### config.mk
export PLATFORM = ihp-sg13g2
export DESIGN_NAME = operand_bram_sequencer
export DESIGN_NICKNAME = d
export VERILOG_FILES = /design/src/rtl/operand_bram_sequencer_pkg.sv /design/src/rtl/operand_bram_sequencer_alu_watchdog.sv /design/src/rtl/operand_bram_sequencer.sv
export SDC_FILE = /design/constraint.sdc
export NUM_CORES = 1
export LEC_CHECK = 0
export ABC_AREA = 1
export ABC_CLOCK_PERIOD_IN_PS = 6500
export BUFFER_PORTS_ARGS = -buffer_cell sg13g2_buf_2
export CAP_MARGIN = 0
export CORE_ASPECT_RATIO = 0.75
export CORE_UTILIZATION = 50
export DETAILED_ROUTE_END_ITERATION = 8
export GPL_TIMING_DRIVEN = 0
export MAX_ROUTING_LAYER = Metal4
export PLACE_DENSITY = 0.79
export SLEW_MARGIN = 20
export SYNTH_ARGS = -nofsm -noshare
export SYNTH_HDL_FRONTEND = slang
export SYNTH_SLANG_ARGS = --single-unit
### constraint.sdc
create_clock -name clk -period 6.5 [get_ports clk]
set_clock_uncertainty 0.1 [all_clocks]
set_input_delay 1.3 -clock clk [delete_from_list [all_inputs] [get_ports clk]]
set_output_delay 1.3 -clock clk [all_outputs]
set_load 0.01 [all_outputs]
### src/rtl/operand_bram_sequencer_pkg.sv
// Shared definitions for the calculator operand path: sequencer state
// encoding, operand BRAM address map and the ALU operation codes.
package operand_bram_sequencer_pkg;

   typedef enum logic [3:0] {
      ST_IDLE,
      ST_WR_OP,
      ST_RD_A,
      ST_WAIT_A,
      ST_RD_B,
      ST_WAIT_B,
      ST_EXEC,
      ST_WAIT_ALU,
      ST_WR_RES
   } seq_state_t;

   localparam logic [1:0] ADDR_A   = 2'd0;
   localparam logic [1:0] ADDR_B   = 2'd1;
   localparam logic [1:0] ADDR_RES = 2'd2;

   // Operation codes, shared with the ALU and the input editor.
   typedef enum logic [1:0] {
      OP_ADD = 2'd0,
      OP_SUB = 2'd1,
      OP_MUL = 2'd2,
      OP_DIV = 2'd3
   } alu_op_t;

endpackage

### src/rtl/operand_bram_sequencer_alu_watchdog.sv
// Cycle counter guarding the ALU handshake. Cleared while the ALU is being
// started, counts while enabled, and flags the last allowed waiting cycle
// so the sequencer leaves WAIT_ALU after exactly TIMEOUT cycles there.
module alu_watchdog #(
   parameter int TIMEOUT = 1024
) (
   input  logic clk,
   input  logic reset,
   input  logic clear,
   input  logic enable,
   output logic timeout
);

   localparam int CNT_W = $clog2(TIMEOUT + 1);

   logic [CNT_W-1:0] cnt_reg;
   logic [CNT_W-1:0] cnt_next;

   // Saturating up-count while enabled; clear has priority.
   always_comb begin
      cnt_next = cnt_reg;
      if (clear) begin
         cnt_next = '0;
      end else if (enable && (cnt_reg != CNT_W'(TIMEOUT))) begin
         cnt_next = cnt_reg + 1'b1;
      end
   end

   // Counter register.
   always_ff @(posedge clk or posedge reset) begin
      if (reset) begin
         cnt_reg <= '0;
      end else begin
         cnt_reg <= cnt_next;
      end
   end

   // High during the TIMEOUT-th enabled cycle; the FSM aborts on it.
   assign timeout = enable && (cnt_reg == CNT_W'(TIMEOUT - 1));

endmodule

### src/rtl/operand_bram_sequencer.sv
// Owner of the single-port operand BRAM. Serves operand writes from the
// input editor and runs compute requests: read A, read B, start the ALU,
// wait for it (with watchdog) and write the result back to address 2.
module operand_bram_sequencer
   import operand_bram_sequencer_pkg::*;
#(
   parameter int DATA_W  = 16,
   parameter int RD_LAT  = 1,
   parameter int TIMEOUT = 1024
) (
   input  logic              clk,
   input  logic              reset,
   input  logic              store_req,
   input  logic              store_sel,
   input  logic [DATA_W-1:0] store_data,
   output logic              store_ack,
   input  logic              go,
   input  logic [1:0]        op,
   output logic              bram_en,
   output logic              bram_we,
   output logic [1:0]        bram_addr,
   output logic [DATA_W-1:0] bram_din,
   input  logic [DATA_W-1:0] bram_dout,
   output logic              alu_start,
   output logic [1:0]        alu_op,
   output logic [DATA_W-1:0] alu_a,
   output logic [DATA_W-1:0] alu_b,
   input  logic              alu_done,
   input  logic [DATA_W-1:0] alu_result,
   input  logic              alu_err,
   output logic              busy,
   output logic [DATA_W-1:0] result,
   output logic              result_valid,
   output logic              err
);

   seq_state_t        state_reg;
   seq_state_t        state_next;
   logic              go_pending_reg;
   alu_op_t           op_reg;
   logic [DATA_W-1:0] a_reg;
   logic [DATA_W-1:0] b_reg;
   logic [DATA_W-1:0] res_hold_reg;
   logic [DATA_W-1:0] result_reg;
   logic              result_valid_reg;
   logic              err_reg;
   logic [1:0]        lat_cnt_reg;
   logic              lat_last;
   logic              wd_clear;
   logic              wd_enable;
   logic              wd_timeout;

   // Last cycle of a WAIT_A/WAIT_B window: read data is on bram_dout now.
   assign lat_last = (lat_cnt_reg == 2'(RD_LAT - 1));

   alu_watchdog #(
      .TIMEOUT (TIMEOUT)
   ) u_watchdog (
      .clk     (clk),
      .reset   (reset),
      .clear   (wd_clear),
      .enable  (wd_enable),
      .timeout (wd_timeout)
   );

   // State register; reset aborts any access in flight.
   always_ff @(posedge clk or posedge reset) begin
      if (reset) begin
         state_reg <= ST_IDLE;
      end else begin
         state_reg <= state_next;
      end
   end

   // Next-state logic and BRAM/ALU strobes decoded from the current state.
   always_comb begin
      state_next = state_reg;
      bram_en    = 1'b0;
      bram_we    = 1'b0;
      bram_addr  = ADDR_A;
      bram_din   = '0;
      store_ack  = 1'b0;
      alu_start  = 1'b0;
      wd_clear   = 1'b0;
      wd_enable  = 1'b0;
      case (state_reg)
         ST_IDLE: begin
            // A waiting store always wins over a compute request.
            if (store_req) begin
               state_next = ST_WR_OP;
            end else if (go || go_pending_reg) begin
               state_next = ST_RD_A;
            end
         end
         ST_WR_OP: begin
            bram_en    = 1'b1;
            bram_we    = 1'b1;
            bram_addr  = {1'b0, store_sel};
            bram_din   = store_data;
            store_ack  = 1'b1;
            state_next = ST_IDLE;
         end
         ST_RD_A: begin
            bram_en    = 1'b1;
            bram_addr  = ADDR_A;
            state_next = ST_WAIT_A;
         end
         ST_WAIT_A: begin
            if (lat_last) state_next = ST_RD_B;
         end
         ST_RD_B: begin
            bram_en    = 1'b1;
            bram_addr  = ADDR_B;
            state_next = ST_WAIT_B;
         end
         ST_WAIT_B: begin
            if (lat_last) state_next = ST_EXEC;
         end
         ST_EXEC: begin
            alu_start  = 1'b1;
            wd_clear   = 1'b1;
            state_next = ST_WAIT_ALU;
         end
         ST_WAIT_ALU: begin
            wd_enable = 1'b1;
            // A done in the final allowed cycle still counts as an answer.
            if (alu_done) begin
               state_next = alu_err ? ST_IDLE : ST_WR_RES;
            end else if (wd_timeout) begin
               state_next = ST_IDLE;
            end
         end
         ST_WR_RES: begin
            bram_en    = 1'b1;
            bram_we    = 1'b1;
            bram_addr  = ADDR_RES;
            bram_din   = res_hold_reg;
            state_next = ST_IDLE;
         end
         default: begin
            state_next = ST_IDLE;
         end
      endcase
   end

   // Datapath: request bookkeeping, operand capture and result/status flags.
   always_ff @(posedge clk or posedge reset) begin
      if (reset) begin
         go_pending_reg   <= 1'b0;
         op_reg           <= OP_ADD;
         a_reg            <= '0;
         b_reg            <= '0;
         res_hold_reg     <= '0;
         result_reg       <= '0;
         result_valid_reg <= 1'b0;
         err_reg          <= 1'b0;
         lat_cnt_reg      <= '0;
      end else begin
         case (state_reg)
            ST_IDLE: begin
               if (store_req) begin
                  if (go) begin
                     go_pending_reg <= 1'b1;
                     op_reg         <= alu_op_t'(op);
                  end
               end else if (go || go_pending_reg) begin
                  go_pending_reg   <= 1'b0;
                  result_valid_reg <= 1'b0;
                  err_reg          <= 1'b0;
                  if (go) op_reg <= alu_op_t'(op);
               end
            end
            ST_WR_OP: begin
               if (go) begin
                  go_pending_reg <= 1'b1;
                  op_reg         <= alu_op_t'(op);
               end
            end
            ST_RD_A, ST_RD_B: begin
               lat_cnt_reg <= '0;
            end
            ST_WAIT_A: begin
               lat_cnt_reg <= lat_cnt_reg + 2'd1;
               if (lat_last) a_reg <= bram_dout;
            end
            ST_WAIT_B: begin
               lat_cnt_reg <= lat_cnt_reg + 2'd1;
               if (lat_last) b_reg <= bram_dout;
            end
            ST_WAIT_ALU: begin
               if (alu_done) begin
                  if (alu_err) err_reg <= 1'b1;
                  else         res_hold_reg <= alu_result;
               end else if (wd_timeout) begin
                  err_reg <= 1'b1;
               end
            end
            ST_WR_RES: begin
               result_reg       <= res_hold_reg;
               result_valid_reg <= 1'b1;
            end
            default: begin
            end
         endcase
      end
   end

   assign busy         = (state_reg != ST_IDLE);
   assign alu_op       = op_reg;
   assign alu_a        = a_reg;
   assign alu_b        = b_reg;
   assign result       = result_reg;
   assign result_valid = result_valid_reg;
   assign err          = err_reg;

endmodule

Word level (Yosys, flattened, before mapping)
Index checks and enable logic that the tools add are counted.

$add $sub $neg: 2. Shift operators: 0. Equal/unequal tests: 17. Bitwise logic cells: 1. $lt $le $gt $ge: 0. Divide/modulo/power cells: 0. Muxes and demuxes: 32. Reductions and logical operators: 22. Multipliers: 0.

Operators by type and width (number): 16-bit one-hot mux with 2 select lines (1); 4-bit 2-to-1 mux (7); 4-bit one-hot mux with 7 select lines (1); 11-bit 2-to-1 mux (2); 4-bit by 3-bit equality test with 1-bit output, second input constant (4); 1-bit 2-to-1 mux (12); 11-bit by 1-bit adder with 11-bit output, second input constant (1); 11-bit by 10-bit equality test with 1-bit output, second input constant (1); 11-bit inequality test, second input constant (1); 2-bit nonzero test (5); 4-bit by 2-bit equality test with 1-bit output, second input constant (2); 2-bit inequality test, second input constant (4); 2-bit one-hot mux with 2 select lines (2); 2-bit 2-to-1 mux (3); 3-bit inequality test, second input constant (2); 1-bit one-hot mux with 2 select lines (3); 2-bit one-hot mux with 3 select lines (1); 2-bit AND reduction (3); 3-bit AND reduction (2); 2-bit OR reduction (3); 5-bit AND reduction (1); 4-bit by 1-bit equality test with 1-bit output, second input constant (1); 4-bit equality test, second input constant (1); 4-bit zero test (1); other kinds (9) (10).

Memory bits (writable): 0. Register bits: 86. Word-level logic and storage cells: 85. Bits in latches: 0. Output and inout bits: 75. Bits of input ports: 57. Memories: 0. ROM bits: 0.

Longest topological paths before layout
Depth after elaboration: 6. Depth in mapped cells: 11. Depth with buffers taken out: 11.

By module
From an unflattened synthesis, not the netlist that was laid out.

Cells, all modules: 437. Area total of the unflattened synthesis: 7313.8 um2.

By module, submodules not included: operand_bram_sequencer (area each 6076.4 um2, sequential area each 3674.2 um2, cells an instance 344, times used 1); alu_watchdog (area each 1237.4 um2, sequential area each 538.9 um2, cells an instance 93, times used 1).

Least setup slack after synthesis
OpenSTA, ideal clock, no wires.

Path kind: in2out. Start point: input port store_data[0]. End point: output port bram_din[0]. Arrival time: 1.448 ns. Buffers on the path: 0. Stages: 2. Required time: 5.100 ns. Slack: 3.652 ns. Cell sequence: inv_1 o21ai_1.

Longest elaborated chain between the ends: 1.

Ends and longest elaborated chain: start, declared (RTL line operand_bram_sequencer.sv:15) `input logic [DATA_W-1:0] store_data,`; 16-bit one-hot mux with 2 select lines (RTL line operand_bram_sequencer.sv:86) `case (state_reg)`; end, declared (RTL line operand_bram_sequencer.sv:22) `output logic [DATA_W-1:0] bram_din,`.

Every way passes these cells.

Worst setup path in the final report
Start point: register state_reg[2]. End point: output port bram_din[6].

Longest elaborated chain between the ends: 2.

Ends and longest elaborated chain: start, declared (RTL line operand_bram_sequencer.sv:37) `seq_state_t state_reg;`; start signal, assigned (RTL line operand_bram_sequencer.sv:71) `state_reg <= state_next;`; 4-bit equality test or 4-bit by 1-bit equality test with 1-bit output (tied branches) (RTL line operand_bram_sequencer.sv:86); 16-bit one-hot mux with 2 select lines (*) (RTL line operand_bram_sequencer.sv:86).

Every way passes the cells marked *; elsewhere a longest branch is shown, timed or not.

==> reports/qor.txt <==
Starting DRC count in detailed routing: 179
Hold WC Path Type: flop to flop
Grt peak-use layer: Metal2
Share of layout cells above drive strength 1: 27.00%
CTS hold repair buffers: 0
WHS: 190.1 ps
Syn Nets: 485
Nets: 660
Die Height: 137.8 um
Max-cap violations: 0
Pleak: 342.1 nW
Clock sinks: 86
Core area: 0.01344 mm^2
#FFs+latches synth: 86
Clock tree buffer depth: 2
Largest family of logic cells by synthesized area: simple AND/OR/NAND/NOR gates
Clk pin slew, worst setup/hold paths: 30 ps
GR Layer Usage Metal2: 21.31%
Inserted Diodes: 0
Max Freq: 332.3 MHz
Clk root buf: buf_4
Simple-gate share of the synthesized area: 17.58%
Most frequent cells in the layout: buf_2, dfrbpq_1, inv_1, nand2_1, o21ai_1
Vias in the first global route: 3537
First-pass GRT wire length: 23630 um
Metal4 usage: 0%
Die area: 0.02373 mm^2
Crit path DAT: 1610 ps
Max-slew headroom: 87.92%
Metal3 Resource Use GR: 14.37%
Initial Util: 52.44%
Placer Congestion: 0.7216
Worst-Skew Late Latency: 340 ps
DR vias/cell: 5.460
Area grow syn2layout: 25.76%
TritonCTS Buffers: 17
Outcome: complete, but fails checks
Post-layout min period: 3010 ps
Syn avg cell area: 16.47 um^2
Width of the die: 172.1 um
H-tree depth: 4
Worst slew pin tran: 303.0 ps
Multi-input gate area: 0.002302 mm^2
Vias post-DR: 3336
DRT Pass-1 Iters: 4
CP Class: flop to primary output
Sequential-to-total area share from yosys stat: 59.75%
Gr ovfl total: 0
Synth warn: 1
Post-CTS setup buffers: 0
Failing checks: max-fanout violations
Pwr dens: 212.5 mW/mm^2
Tapcells: 0
DRC Markers: 0
Rows: 26
Final TNS setup: 0 ps
Maximum fanout along the worst path: 8
Setup crit end kind: primary output
CTS tree: done
IO buf count: 131
GRT Total Usage: 12.08%
Max-fanout violation count: 1
Post-route ant nets: 0
Mapped Cells: 428
Final Cycle Share: 46.30%
Max Slew Vio Count: 0
Fill cell count: 669
Final wirelength: 15320 um
Post-CTS sizing: 0
VDD IR-drop max: 2.892 mV
Primary FF master, synth: dfrbpq_1
Mapped Area: 0.007051 mm^2
Final Setup Violations: 0
Antenna violations before repair: 0
Req. time, crit path: 5100 ps
Final Hold Viols: 0
Wirelength per Cell: 25.07 um
Compound-cell area share of the yosys netlist: 10.19%
Xor and xnor area share after synthesis: 0%
Hpwl dp: 12310 um
Commonest non-fill, non-tap cell in the layout: buf_2
CP Launch Type: flop
Post-synthesis mux area share: 4.889%
I/O Pins: 132
Pin count of the biggest net entering global routing: 17
Area occupied by registers: 0.004213 mm^2
RSZ-0062 raised after global routing: no
Synth cell types: 24
==> metrics by stage <==
step	cells	cell area (um^2)	utilization, %	setup WS (ps)	total power [mW]
after floorplan	428	7051	-	3404	1.336
after global placement	559	8239	61.28	2872	1.539
final	611	8867	65.95	3490	1.884
after CTS	611	8867	65.95	3487	1.896
after global routing	611	8867	65.95	3306	1.981
after detailed placement	584	8421	62.63	3506	1.566
==> routing by layer <==
metal   vias to the layer above  part of all wire [%]  wire (um)
Metal1                     1777                     -          -
Metal5                        -                     0          0
Metal3                       44                    45       6933
Metal4                        0                   1.6        245
Metal2                     1515                    53       8138
==> synth_stat cells, types with 2 or more instances <==
master | instances | share of area (%)
o21ai_1 | 68 | 8.7
buf_2 | 3 | 0.39
nor3_1 | 11 | 1.4
a21oi_1 | 10 | 1.3
mux2_1 | 19 | 4.9
buf_1 | 7 | 0.72
nand3_1 | 10 | 1.3
dfrbpq_1 | 86 | 60
nor2b_1 | 5 | 0.64
nor2_2 | 3 | 0.46
nor2_1 | 29 | 3.0
nor3_2 | 3 | 0.69
inv_1 | 75 | 5.8
nand2_1 | 84 | 8.6
inv_2 | 2 | 0.21
nand2b_1 | 3 | 0.39
nand2_2 | 3 | 0.46
==> report_power, final <==
group	switching, mW	internal, mW	total [mW]
Combinational	0.259	0.215	0.474
Clock	0.138	0.190	0.328
Sequential	0.0752	1.01	1.08
Total	0.472	1.41	1.88
==> cell families after synthesis <==
group	Yosys count
AO/OA/AOI/OAI	79
flip-flops	86
AND/OR/NAND/NOR	155
buffers and inverters	89
multiplexers	19
==> path summary, 6_finish.rpt <==
check                              from              end  slack [ps]  depth (start not counted)
min                            alu_a[7]         alu_a[7]         190                          2
max in group asynchronous         reset         alu_b[5]        4510                          5
max                        state_reg[2]      bram_din[6]        3490                          8
min in group asynchronous         reset     state_reg[3]        1280                          3
min reg2reg                    alu_a[7]         alu_a[7]         190                          2
max reg2reg                state_reg[2]  res_hold_reg[5]        4830                          7
==> critical path, cell delays in order, from the launching register on <==
cell      delay (ps)
dfrbpq_1         240
nor2_1           180
nand2_1           80
nor2_1           160
inv_2            140
buf_2            120
buf_1            140
o21ai_1          120
buf_2            110
==> area by class of cell <==
class                   count  share of cell area (%)
plain buffers              11                   1.146
clock buffers              17                   4.420
clock inverters            10                  0.6139
inverters                  78                   4.891
multi-input cells         253                   25.97
flip-flops and latches     86                   47.51
repair buffers            156                   15.45
Note: power is estimated with default switching activity, not from simulation.
